<file path="src/rtl/mem_access_pkg.sv">
// Shared types and helpers for the memory access unit: FSM states, funct3 codes, lane widths.
// Used by mem_access_unit and lsu_lane_align.
package mem_access_pkg;

  typedef enum logic [1:0] {
    ST_IDLE    = 2'd0,
    ST_RD_WAIT = 2'd1,
    ST_WR      = 2'd2,
    ST_DONE    = 2'd3
  } state_t;

  localparam logic [2:0] F3_B  = 3'b000;
  localparam logic [2:0] F3_H  = 3'b001;
  localparam logic [2:0] F3_W  = 3'b010;
  localparam logic [2:0] F3_BU = 3'b100;
  localparam logic [2:0] F3_HU = 3'b101;

  localparam int OFF_W  = 2;
  localparam int LANE_W = 8;

  // Reserved encodings (011/110/111) have funct3[1] set, so they fall into the word class.
  function automatic logic is_word(input logic [2:0] f3);
    return f3[1];
  endfunction

  function automatic logic is_half(input logic [2:0] f3);
    return f3[1:0] == 2'b01;
  endfunction

  function automatic logic is_legal(input logic [2:0] f3);
    return (f3 == F3_B) || (f3 == F3_H) || (f3 == F3_W) || (f3 == F3_BU) || (f3 == F3_HU);
  endfunction

endpackage

</file>
<file path="src/rtl/lsu_lane_align.sv">
// Combinational lane logic: extracts and extends sub-word load data, and merges
// sub-word store data into a previously read memory word.
module lsu_lane_align
  import mem_access_pkg::*;
(
  input  logic [31:0]      rdata,
  input  logic [15:0]      wdata,
  input  logic [OFF_W-1:0] off,
  input  logic [2:0]       funct3,
  output logic [31:0]      load_data,
  output logic [31:0]      merge_data
);

  logic [LANE_W-1:0] byte_v;
  logic [15:0]       half_v;
  logic [4:0]        bit_off;

  assign bit_off = {off, 3'b000};

  always_comb begin
    byte_v     = rdata[bit_off +: LANE_W];
    half_v     = off[1] ? rdata[31:16] : rdata[15:0];
    load_data  = rdata;
    merge_data = rdata;
    if (is_word(funct3)) begin
      load_data  = rdata;
      merge_data = rdata;
    end else if (is_half(funct3)) begin
      load_data = funct3[2] ? {16'h0000, half_v} : {{16{half_v[15]}}, half_v};
      if (off[1]) merge_data[31:16] = wdata;
      else        merge_data[15:0]  = wdata;
    end else begin
      load_data = funct3[2] ? {24'h000000, byte_v} : {{24{byte_v[7]}}, byte_v};
      merge_data[bit_off +: LANE_W] = wdata[7:0];
    end
  end

endmodule

</file>
<file path="src/rtl/mem_access_unit.sv">
// Load/store bus initiator: one request at a time, sub-word stores by read-modify-write.
// Optional MISALIGN_TRAP_EN: misaligned or illegal requests complete at once with rsp_error.
//
// state      | meaning
// -----------+---------------------------------------------------------
// ST_IDLE    | waiting for a request, req_ready high
// ST_RD_WAIT | address held, counting down until mem_rdata is sampled
// ST_WR      | single-cycle memory write
// ST_DONE    | rsp_valid pulse, then back to idle
module mem_access_unit
  import mem_access_pkg::*;
#(
  parameter int READ_WAIT = 1
) (
  input  logic        clk,
  input  logic        reset,
  input  logic        req_valid,
  output logic        req_ready,
  input  logic        req_write,
  input  logic [2:0]  req_funct3,
  input  logic [31:0] req_addr,
  input  logic [31:0] req_wdata,
  output logic        rsp_valid,
  output logic [31:0] rsp_rdata,
  output logic        rsp_error,
  output logic [31:0] mem_address,
  output logic [31:0] mem_wdata,
  input  logic [31:0] mem_rdata,
  output logic        mem_we
);

  localparam int CNT_W = (READ_WAIT < 2) ? 1 : $clog2(READ_WAIT + 1);

  state_t            state, next_state;
  logic [CNT_W-1:0]  cnt;
  logic              write_q;
  logic [2:0]        funct3_q;
  logic [OFF_W-1:0]  off_q;
  logic [15:0]       wdata_q;
  logic              accept, trap_req, rd_last;
  logic              mem_we_q, rsp_valid_q;
  logic [31:0]       load_data, merge_data;

  assign req_ready = (state == ST_IDLE) && !reset;
  assign accept    = req_valid && req_ready;
  assign rd_last   = (cnt == CNT_W'(1));

`ifdef MISALIGN_TRAP_EN
  assign trap_req = !is_legal(req_funct3)
                 || (is_word(req_funct3) && (req_addr[1:0] != 2'b00))
                 || (is_half(req_funct3) && req_addr[0]);
`else
  assign trap_req = 1'b0;
`endif

  // Gate the registered strobes so an abort via reset can never leak a write or response.
  assign mem_we    = mem_we_q && !reset;
  assign rsp_valid = rsp_valid_q && !reset;

  lsu_lane_align u_lane (
    .rdata      (mem_rdata),
    .wdata      (wdata_q),
    .off        (off_q),
    .funct3     (funct3_q),
    .load_data  (load_data),
    .merge_data (merge_data)
  );

  always_ff @(posedge clk) begin
    if (reset) state <= ST_IDLE;
    else       state <= next_state;
  end

  always_comb begin
    next_state = state;
    case (state)
      ST_IDLE: begin
        if (accept) begin
          if (trap_req)                               next_state = ST_DONE;
          else if (req_write && is_word(req_funct3))  next_state = ST_WR;
          else                                        next_state = ST_RD_WAIT;
        end
      end
      ST_RD_WAIT: if (rd_last) next_state = write_q ? ST_WR : ST_DONE;
      ST_WR:      next_state = ST_DONE;
      ST_DONE:    next_state = ST_IDLE;
      default:    next_state = ST_IDLE;
    endcase
  end

  always_ff @(posedge clk) begin
    if (reset) begin
      cnt         <= '0;
      write_q     <= 1'b0;
      funct3_q    <= 3'b000;
      off_q       <= '0;
      wdata_q     <= 16'h0000;
      mem_address <= 32'h0;
      mem_wdata   <= 32'h0;
      mem_we_q    <= 1'b0;
      rsp_valid_q <= 1'b0;
      rsp_rdata   <= 32'h0;
      rsp_error   <= 1'b0;
    end else begin
      mem_we_q    <= (next_state == ST_WR);
      rsp_valid_q <= (next_state == ST_DONE);
      rsp_error   <= accept && trap_req;
      case (state)
        ST_IDLE: begin
          if (accept) begin
            write_q   <= req_write;
            funct3_q  <= req_funct3;
            off_q     <= req_addr[1:0];
            wdata_q   <= req_wdata[15:0];
            cnt       <= CNT_W'(READ_WAIT);
            rsp_rdata <= 32'h0;
            if (!trap_req) mem_address <= {req_addr[31:2], 2'b00};
            if (req_write && is_word(req_funct3) && !trap_req) mem_wdata <= req_wdata;
          end
        end
        ST_RD_WAIT: begin
          cnt <= cnt - CNT_W'(1);
          if (rd_last) begin
            if (write_q) mem_wdata <= merge_data;
            else         rsp_rdata <= load_data;
          end
        end
        default: ;
      endcase
    end
  end

endmodule

</file>
<file path="config.mk">
export PLATFORM = asap7
export DESIGN_NAME = mem_access_unit
export DESIGN_NICKNAME = d
export VERILOG_FILES = /design/src/rtl/mem_access_pkg.sv /design/src/rtl/lsu_lane_align.sv /design/src/rtl/mem_access_unit.sv
export SDC_FILE = /design/constraint.sdc
export NUM_CORES = 1
export LEC_CHECK = 0
export BUFFER_PORTS_ARGS = -buffer_cell BUFx2_ASAP7_75t_R
export CAP_MARGIN = 20
export CORE_MARGIN = 0.5
export CORE_UTILIZATION = 35
export CORNER = TC
export DETAILED_ROUTE_END_ITERATION = 7
export PLACE_DENSITY = 0.66
export SYNTH_ARGS = -nofsm -noshare
export SYNTH_HDL_FRONTEND = slang
export SYNTH_SLANG_ARGS = --single-unit
</file>
<file path="constraint.sdc">
# times in ps, capacitances in fF
create_clock -name clk -period 630 [get_ports clk]
set_input_delay 126 -clock clk [delete_from_list [all_inputs] [get_ports clk]]
set_output_delay 126 -clock clk [all_outputs]
set_load 0.5 [all_outputs]
</file>
==> summary.txt, run 1 <==
Synthesis
  • Top_reg_cell synth: DFFHQNx1
  • Register area share after synthesis: between 30% and 40%
  • Largest family of logic cells by synthesized area: compound AO/OA/AOI/OAI gates
  • Synth warn: 1
  • Post-Syn Instances: approximately 800
  • Area of the mapped netlist: between 90 and 100 sq um
  • Syn Area/Cell: 0.121 sq um
  • Yosys cell types: 32
  • Synthesized-area fraction occupied by and/or/nand/nor cells: 16.6%
  • Compound-Gate Fraction of Synth Area: 35.3%
  • Post-synthesis async set-or-reset flop share: 0%
  • Seq cells post-synth: between 100 and 150
  • Xor/xnor share of the synthesized area: 0%
  • Adder-cell share of the synthesized area: 0%

GRT
  • First-pass GRT wire length: approximately 3800 um
  • All-Layer GR Usage: 10.1%
  • Vias in the first global route: 7260
  • Global route overflow: 0
  • Largest net degree at the start of global routing: 83

Power and ir drop
  • Sequential share of power: a little over a third
  • P_leak: around 0.11 uW
  • Pint: approximately 540 uW
  • Pwr/cell area: roughly 6300 nW/um^2
  • Combinational share of power: 20.7%
  • Clk pwr share: a little over two fifths
  • Design Power: 733 uW
  • Switching pwr: roughly 190 uW
  • Worst-case vdd ir drop: approximately 3.6 mV
  • Sw Ratio: about a quarter

Critical path
  • Critical path peak fanout: 25
  • CP required: 692 ps
  • CP Launch Type: register
  • Crit path max-delay family: compound AO/OA/AOI/OAI gates
  • Top cell by count, worst path: OA211x2
  • CP max stage delay: approximately 130 ps
  • Crit path cell chain: INVx1 -> OA211x2 -> OR4x1 -> OA211x2 -> OAI22x1
  • CP endpoint kind: register
  • CP Class: register to register
  • Slowest-stage cell, CP: DFFHQNx1
  • Worst path buffer plus inverter count: 1
  • Arrival @ worst endpoint: between 400 and 500 ps

Detailed routing
  • Drt wl/cell: about 2.4 um
  • # DRC: 0
  • M4 wire len: 283 um
  • Routed M3 length: ~1100 um
  • Number of vias per cell: 7.34
  • TritonRoute pass-1 iters: 4
  • Antenna viol nets, final: 0
  • Detailed Route Iter0 Violations: around 240
  • M2 Routed Length: approximately 990 um
  • Via count: 7975
  • DRT Wirelength: about 2600 um

STA
  • Final Skew: 5.72 ps
  • RSZ-0062 raised after global routing: no
  • Pins Over Slew Limit: 0
  • Final-report setup violation count: 0
  • Crit share post-route: roughly two thirds
  • TNS Setup: 0 ps
  • Final Hold Viols: 0
  • Fmax: 2350 MHz
  • Fin crit period: around 420 ps
  • Worst-Margin Slew: about 270 ps
  • Slew HR: 16.1%

Cells and area
  • ANT cells: 0
  • Area growth syn-to-layout: 21.5%
  • Share of layout cells above drive strength 1: between 50% and 60%
  • Nets@finish: roughly 1100
  • Fillers: 1463

Clock network
  • # H-tree levels: 4
  • TritonCTS Buffers: 17
  • Maximum clock path buffer count: 2
  • Worst-path clk slew: between 10 and 15 ps
  • Post-CTS Setup Bufs: 0
  • CTS sink count: 121
  • CTS root buffer: BUFx4
  • CTS tree: done
  • Post-CTS Hold Buffers: 0
  • Post_cts resized: 0
  • Clock latency on the worst-skew pair: approximately 85 ps

Placed design
  • Port Buffers: between 150 and 200
  • Hpwl dp: 1900 um
  • Placer Congestion: around 0.55

Floorplanning
  • Initial Utilization: about a third
  • Die Ht: 17.6 um
  • Row count: 61
  • Die Area: a little over 300 sq um
  • I/O Pins: around 200
  • Core Area: approximately 270 sq um
  • Chip Width: ~18 um

Worst hold path
  • Hold Path Class: register to register

Outcome
  • Status: completed

Flow run
  • Max-capacitance violation count: 0
power groups by stage:
stage                     sequential [uW]  clock [uW]  combinational [uW]
after floorplan                       263           0                 122
after global placement                267           0                 151
after detailed placement              267           0                 151
after CTS                             260         325                 152
after global routing                  260         331                 159
final                                 260         322                 152
cell usage in the layout (no fill, tap or decap), drive strengths merged:
cell and n:
INV 135, DFFHQN 121, BUF 232, AOI22 1, OAI21 14, AND2 45
OR3 23, AOI21 13, OA221 1, TIELO 3, OAI22 25, AO32 13
AO221 15, CKINVDC 1, NAND2 31, NOR2 22, AOI211 2, OA21 56
AOI221 3, OA211 105, AO21 44, AND3 9, OR4 3, OR2 46
AO211 1, AND4 1
final cells by class:
| cell class | instances | area [sq um] | area share, % |
|---|---|---|---|
| clock inverters | 6 | 0.816 | 0.700 |
| flip-flops and latches | 121 | 35.3 | 30.2 |
| inverters | 130 | 5.70 | 4.89 |
| well taps | 122 | 3.56 | 3.05 |
| repair buffers | 207 | 15.2 | 13.0 |
| multi-input cells | 473 | 49.8 | 42.7 |
| tie cells | 3 | 0.131 | 0.112 |
| clock buffers | 25 | 6.17 | 5.28 |
layer usage:
layer	vias up	share of wire (%)	track usage [%]
M7	-	0	0
M6	0	0	0
M5	0	6.1	4.34
M4	154	11	3.70
M3	584	44	18.1
M2	4199	38	23.8
M1	3038	-	-
synthesized netlist by cell type (13+ instances only):
library cell	number	area share (%)
AND2x2	44	4.0
OAI21x1	14	1.7
OA21x2	56	5.9
BUFx2	54	4.1
AO32x1	13	1.6
OR2x2	46	4.2
NAND2x1	30	2.7
AO21x1	43	3.9
AOI21x1	13	1.6
AO221x1	15	2.3
DFFHQNx1	121	37
OR3x1	23	2.1
OA211x2	105	13
NOR2x1	22	2.0
INVx1	130	5.9
OAI22x1	25	3.8
cell families after synthesis:
| family | count (synthesis) |
|---|---|
| other | 1 |
| and+or+nand+nor | 180 |
| AOI/OAI and AO/OA | 293 |
| DFF | 121 |
| buffers and inverters | 197 |
metrics by stage:
stage | utilization, % | setup WS [ps] | instance area [sq um] | hold WS, ps | instances
after floorplan | - | 282 | 96.2 | 50.5 | 794
after global placement | 40.3 | 194 | 110 | 51.9 | 1056
after detailed placement | 40.3 | 191 | 110 | 51.9 | 1056
after CTS | 42.9 | 209 | 117 | 52.0 | 1087
after global routing | 42.9 | 192 | 117 | 53.4 | 1087
final | 42.9 | 205 | 117 | 52.1 | 1087
path summary, 6_finish.rpt:
kind / start / endpoint / slack (ps) / depth (start not counted)
min reg2reg: rsp_rdata[19]$_SDFFE_PP0P_ / rsp_rdata[19]$_SDFFE_PP0P_ / 52 / 1
max: off_q[0]$_SDFFE_PP0P_ / rsp_rdata[8]$_SDFFE_PP0P_ / 205 / 5
min: rsp_rdata[19]$_SDFFE_PP0P_ / rsp_rdata[19]$_SDFFE_PP0P_ / 52 / 1
max reg2reg: off_q[0]$_SDFFE_PP0P_ / rsp_rdata[8]$_SDFFE_PP0P_ / 205 / 5
state kept, by name, summed over array words and instances, names as in the netlist, 2 cells and up:
| register | count |
|---|---|
| rsp_rdata | 32 |
| funct3_q | 3 |
| mem_address | 30 |
| wdata_q | 16 |
| mem_wdata | 32 |
| state | 2 |
| off_q | 2 |
No activity file was read; power rests on OpenSTA's default activity.
==> run 2: changes to the inputs <==
Settings changed: ABC_AREA from default to 1, PLACE_DENSITY 0.66 to 0.68.
Clock period 630 ps to 360 ps, I/O delays scaled along.
==> summary.txt, run 2 <==
Cells and area
  • Area growth syn-to-layout: 21.4%
  • Commonest non-fill, non-tap cell in the layout: BUFx2
  • Commonest cells after routing, fill and taps aside: BUFx2 (198), INVx1 (125), NAND2x1 (122)
  • Fin cells: around 1200
  • Fin area: roughly 130 sq um
  • Nets@finish: between 1000 and 1500
  • Share of layout cells above drive strength 1: between 30% and 40%
  • Fillers: around 1600
  • ANT cells: 0
  • Largest regs: mem_wdata x32, rsp_rdata x32, mem_address x30

Synthesis
  • Top_reg_cell synth: DFFHQNx1
  • Synth warn: 1
  • Post-synth top area cell: DFFHQNx1
  • Yosys cell types: 23
  • Post-synthesis async set-or-reset flop share: 0%
  • Register area share after synthesis: about a third
  • Area of the mapped netlist: ~110 sq um
  • Area fraction of the dominant cell type after synthesis: about a third
  • Syn Area/Cell: between 0.1 and 0.15 sq um
  • Synth area leaders: DFFHQNx1 (34%), NAND2x1 (10%), OAI21x1 (9.8%), AOI21x1 (9.6%), OA21x2 (9.0%)
  • Seq cells post-synth: ~120
  • Most common cell in the netlist: INVx1
  • Top cells by count, synth: INVx1 (126), NAND2x1 (123), DFFHQNx1 (121)
  • Post-Syn Instances: 893

Detailed routing
  • Antenna viol nets, final: 0
  • DRT Wirelength: 2730 um
  • TritonRoute pass-1 iters: 3
  • Drt wl/cell: 2.25 um
  • Via count: ~8500
  • Number of vias per cell: roughly 7.0
  • # DRC: 0
  • Detailed Route Iter0 Violations: 130

STA
  • Fin crit period: 330 ps
  • Final Hold Viols: 0
  • Final Skew: between 4 and 5 ps
  • Worst Setup Slack, final: slightly above 30 ps
  • Pins Over Slew Limit: 0
  • Final-report setup violation count: 0
  • Fmax: between 3000 and 4000 MHz
  • TNS Setup: 0 ps
  • Crit share post-route: 91.6%
  • Slew HR: about a third
  • RSZ-0062 raised after global routing: no
  • Worst-Margin Slew: between 200 and 250 ps

Clock network
  • CTS root buffer: BUFx4
  • Post-CTS Hold Buffers: 0
  • TritonCTS Buffers: 17
  • Maximum clock path buffer count: 2
  • Worst-path clk slew: approximately 17 ps
  • # H-tree levels: 4
  • CTS tree: done
  • Clock latency on the worst-skew pair: between 80 and 90 ps
  • CTS sink count: 121

Floorplanning
  • Core Area: between 200 and 300 sq um
  • Row count: 64
  • Die Ht: 18.3 um
  • Chip Width: around 18 um
  • Initial Utilization: 35.2%
  • Die Area: between 300 and 400 sq um
  • I/O Pins: slightly above 200

Placed design
  • DP Area: between 100 and 150 sq um
  • Hpwl dp: approximately 2100 um
  • Placed Instances: approximately 1200
  • Placer Congestion: 0.576
  • Placement Setup Slack: around 21 ps
  • Port Buffers: a little under 200

Worst hold path
  • Hold Path Class: input port to register
  • HP Start: req_addr[29]

Power and ir drop
  • Switching pwr: approximately 420 uW
  • Worst-case vdd ir drop: 3.47 mV
  • Pwr/cell area: roughly 10000 nW/um^2
  • Combinational share of power: a little over a quarter
  • Sw Ratio: between 30% and 40%
  • Clk pwr share: approximately two fifths
  • Sequential share of power: a little over a third
  • P_leak: between 0.1 and 0.15 uW
  • Pint: 901 uW

Flow run
  • Max-capacitance violation count: 0

Critical path
  • Critical path startpoint: funct3_q[0]$_SDFFE_PP0P_
  • CP Class: register to register
  • CP endpoint kind: register
  • Arrival @ worst endpoint: 396 ps
  • CP required: between 400 and 500 ps
  • CP Launch Type: register
  • R2r startpoint: funct3_q[0]$_SDFFE_PP0P_
  • Critical path peak fanout: 10

GRT
  • Largest net degree at the start of global routing: 64
  • All-Layer GR Usage: 9.95%
  • Global route overflow: 0
  • Vias in the first global route: 7841
  • First-pass GRT wire length: about 4200 um

Outcome
  • Status: completed
run 2: cell types whose count changed after synthesis, sizes merged, moves of 13 or more:
cell   previous run  this run
AO221            15         0
NOR2             22        55
AO21             44        57
OR2              46         3
OA211           105        11
NAND2            31       126
OAI21            14        88
OR3              23         2
OA21             56        93
AOI21            13        86
OAI22            25         9
AND2             45        19
AO32             13         0
run 2: kinds of logic after synthesis:
logic type             count (synthesis)  synth area share [%]
AND/OR/NAND/NOR                      228                  19.9
AO/OA/AOI/OAI                        351                  36.6
buffers and inverters                192                  9.93
other                                  1                0.0416
flip-flops                           121                  33.6
run 2: final cells by class:
type / instances / area [sq um] / area share, %
Clock inverter: 8 / 0.991 / 0.777
Timing Repair Buffer: 224 / 17.2 / 13.5
Tap cell: 128 / 3.73 / 2.93
Multi-Input combinational cell: 579 / 59.3 / 46.5
Clock buffer: 24 / 5.18 / 4.06
Inverter: 129 / 5.70 / 4.47
Sequential cell: 121 / 35.3 / 27.7
Tie cell: 3 / 0.131 / 0.103
run 2: metrics by stage:
| step | power, uW | util, % | hold WS (ps) |
|---|---|---|---|
| after CTS | 1320 | 42.7 | 7.31 |
| after global placement | 823 | 40.6 | 66.2 |
| after detailed placement | 824 | 40.6 | 67.1 |
| final | 1320 | 42.7 | 9.88 |
| after global routing | 1350 | 42.7 | 5.29 |
| after floorplan | 743 | - | 64.7 |
run 2: critical path: stages, from the launching register on:
cell and delay (ps):
DFFHQNx1 72, INVx1 47, NOR2x2 49, NOR2x1 37, NAND2x1 49, NAND2x1 17
AO21x1 25, AOI21x1 12
run 2: final timing paths:
check	to	slack (ps)	cells past startpoint
max reg2reg	mem_wdata[22]$_SDFFE_PP0P_	30	7
max	mem_wdata[22]$_SDFFE_PP0P_	30	7
min	mem_address[29]$_SDFFE_PP0P_	10	2
min reg2reg	mem_wdata[0]$_SDFFE_PP0P_	67	2
run 2: timing repair:
action,in CTS,in global routing
endpoints found under the setup margin,0,17
setup buffers,0,0
gates resized for setup,0,1
run 2: routing by layer:
| layer | vias up | wire length (um) | track usage, % |
|---|---|---|---|
| M1 | 3261 | - | - |
| M2 | 4490 | 1030 | 22.9 |
| M3 | 611 | 1240 | 18.3 |
| M4 | 107 | 382 | 5.01 |
| M5 | 0 | 81 | 2.64 |
| M6 | 0 | 0 | 0 |
| M7 | - | 0 | 0 |
run 2: power groups by stage:
stage                     logic [uW]  registers (uW)  clock network, uW
final                            346             466                504
after global routing             363             467                520
after CTS                        346             467                508
after detailed placement         345             479                  0
after global placement           344             479                  0
after floorplan                  269             474                  0
==> run 3: changes to the inputs <==
Settings changed: CTS_BUF_LIST from default to BUFx8_ASAP7_75t_R BUFx16f_ASAP7_75t_R.
==> summary.txt, run 3 (synthesis results as in run 2) <==
Outcome
  • Status: completed

STA
  • TNS Setup: 0 ps
  • RSZ-0062 raised after global routing: no
  • Worst-Margin Slew: 218 ps
  • Slew HR: about a third
  • Fmax: 3020 MHz
  • Fin crit period: roughly 330 ps
  • Final-report setup violation count: 0
  • Crit share post-route: just over 90%
  • Final Hold Viols: 0
  • Final Skew: ~11 ps
  • Pins Over Slew Limit: 0
  • Worst Setup Slack, final: ~29 ps
  • WHS: roughly 16 ps

Critical path
  • Top cell by count, worst path: NAND2x1
  • CP endpoint kind: register
  • Crit path max-delay family: simple AND/OR/NAND/NOR gates
  • Arrival @ worst endpoint: slightly below 400 ps
  • Critical path startpoint: funct3_q[0]$_SDFFE_PP0P_
  • CP max stage delay: between 70 and 80 ps
  • Levels on crit path: 7
  • Slowest-stage cell, CP: DFFHQNx1
  • R2r startpoint: funct3_q[0]$_SDFFE_PP0P_
  • Worst reg-to-reg path cell count: 7
  • CP Launch Type: register
  • Worst path buffer plus inverter count: 1
  • CP Class: register to register
  • Critical path peak fanout: 10
  • CP required: 419 ps
  • Crit path cell chain: INVx1 -> NOR2x2 -> NOR2x1 -> NAND2x1 -> NAND2x1 -> AO21x1 -> AOI21x1

Placed design
  • Port Buffers: around 200
  • Placer Congestion: 0.576
  • Placement Setup Slack: between 20 and 25 ps
  • Hpwl dp: 2110 um

Detailed routing
  • Routed M3 length: ~1300 um
  • Via count: 8552
  • Detailed Route Iter0 Violations: around 130
  • TritonRoute pass-1 iters: 4
  • M2 Routed Length: ~1000 um
  • # DRC: 0
  • DRT Wirelength: 2750 um
  • Drt wl/cell: roughly 2.3 um
  • M4 wire len: ~400 um
  • Number of vias per cell: 7.03
  • Antenna viol nets, final: 0

Power and ir drop
  • Clk pwr share: a little over two fifths
  • Combinational share of power: approximately a quarter
  • Switching pwr: 443 uW
  • Sequential share of power: around 33%
  • P_leak: ~0.12 uW
  • Pint: between 900 and 1000 uW
  • Sw Ratio: between 30% and 40%
  • Pwr/cell area: about 11000 nW/um^2
  • Worst-case vdd ir drop: 5.68 mV

Floorplanning
  • Initial Utilization: between 30% and 40%
  • Die Area: about 340 sq um
  • Core Area: around 300 sq um
  • Row count: 64
  • Chip Width: ~18 um
  • I/O Pins: about 200
  • Die Ht: about 18 um

Cells and area
  • Commonest non-fill, non-tap cell in the layout: BUFx2
  • Share of layout cells above drive strength 1: between 30% and 40%
  • Largest regs: mem_wdata x32, rsp_rdata x32, mem_address x30
  • Nets@finish: ~1200
  • Commonest cells after routing, fill and taps aside: BUFx2 (198), INVx1 (125), NAND2x1 (122)
  • ANT cells: 0
  • Area growth syn-to-layout: 22.5%
  • Finished Core Util: 43.1%

Clock network
  • CTS sink count: approximately 120
  • Maximum clock path buffer count: 2
  • # H-tree levels: 4
  • Clock latency on the worst-skew pair: 82 ps
  • Worst-path clk slew: roughly 13 ps
  • Post-CTS Hold Buffers: 0
  • TritonCTS Buffers: 17
  • CTS tree: done
  • CTS root buffer: BUFx8

Flow run
  • Max-capacitance violation count: 0

Worst hold path
  • HP Start: req_wdata[21]
  • Hold depth: 3
  • Hold Path Class: input port to register

GRT
  • Largest net degree at the start of global routing: 64
  • All-Layer GR Usage: 9.97%
  • Vias in the first global route: between 7000 and 8000
  • Global route overflow: 0
  • First-pass GRT wire length: ~4200 um
run 3: worst min-delay path: stages:
cell and delay [ps]:
BUFx2 17, OAI21x1 12, OAI21x1 8
run 3: power groups by stage:
stage          Sequential, uW  Combinational [uW]  Clock, uW
4_1_cts                   469                 346        594
3_5_place_dp              479                 345          0
6_report                  468                 346        593
2_1_floorplan             474                 269          0
3_3_place_gp              479                 344          0
5_1_grt                   469                 363        608
run 3: area by class of cell:
class | instances | area [sq um]
Tap cell | 128 | 3.73
Sequential cell | 121 | 35.3
Clock inverter | 12 | 1.22
Timing Repair Buffer | 224 | 17.2
Tie cell | 3 | 0.131
Fill cell | 1549 | 170
Clock buffer | 20 | 6.12
Multi-Input combinational cell | 579 | 59.3
Inverter | 129 | 5.70
run 3: path summary, 6_finish.rpt:
kind	to	slack (ps)
worst max-delay path	mem_wdata[22]$_SDFFE_PP0P_	29
worst min-delay path	mem_wdata[21]$_SDFFE_PP0P_	16
worst max register to register	mem_wdata[22]$_SDFFE_PP0P_	29
worst min register to register	mem_wdata[29]$_SDFFE_PP0P_	67
run 3: stage by stage:
stage	instances	instance area (sq um)	total power, uW
CTS	1216	129	1410
global route	1216	129	1440
global placement	1184	121	823
finish	1216	129	1410
floorplan	895	105	743
detailed placement	1184	121	824
run 3: what timing repair did:
item                                    4_1_cts  5_1_grt
hold endpoints to repair                      0        0
gates resized for setup                       0        1
setup buffers                                 0        0
endpoints found under the setup margin        0       17
run 3: metal layers:
metal	track usage, %	vias up	share of wire [%]
M7	0	-	0
M6	0	0	0
M5	2.47	0	2.8
M4	5.05	117	14
M3	18.6	638	46
M2	22.8	4536	37
M1	-	3261	-
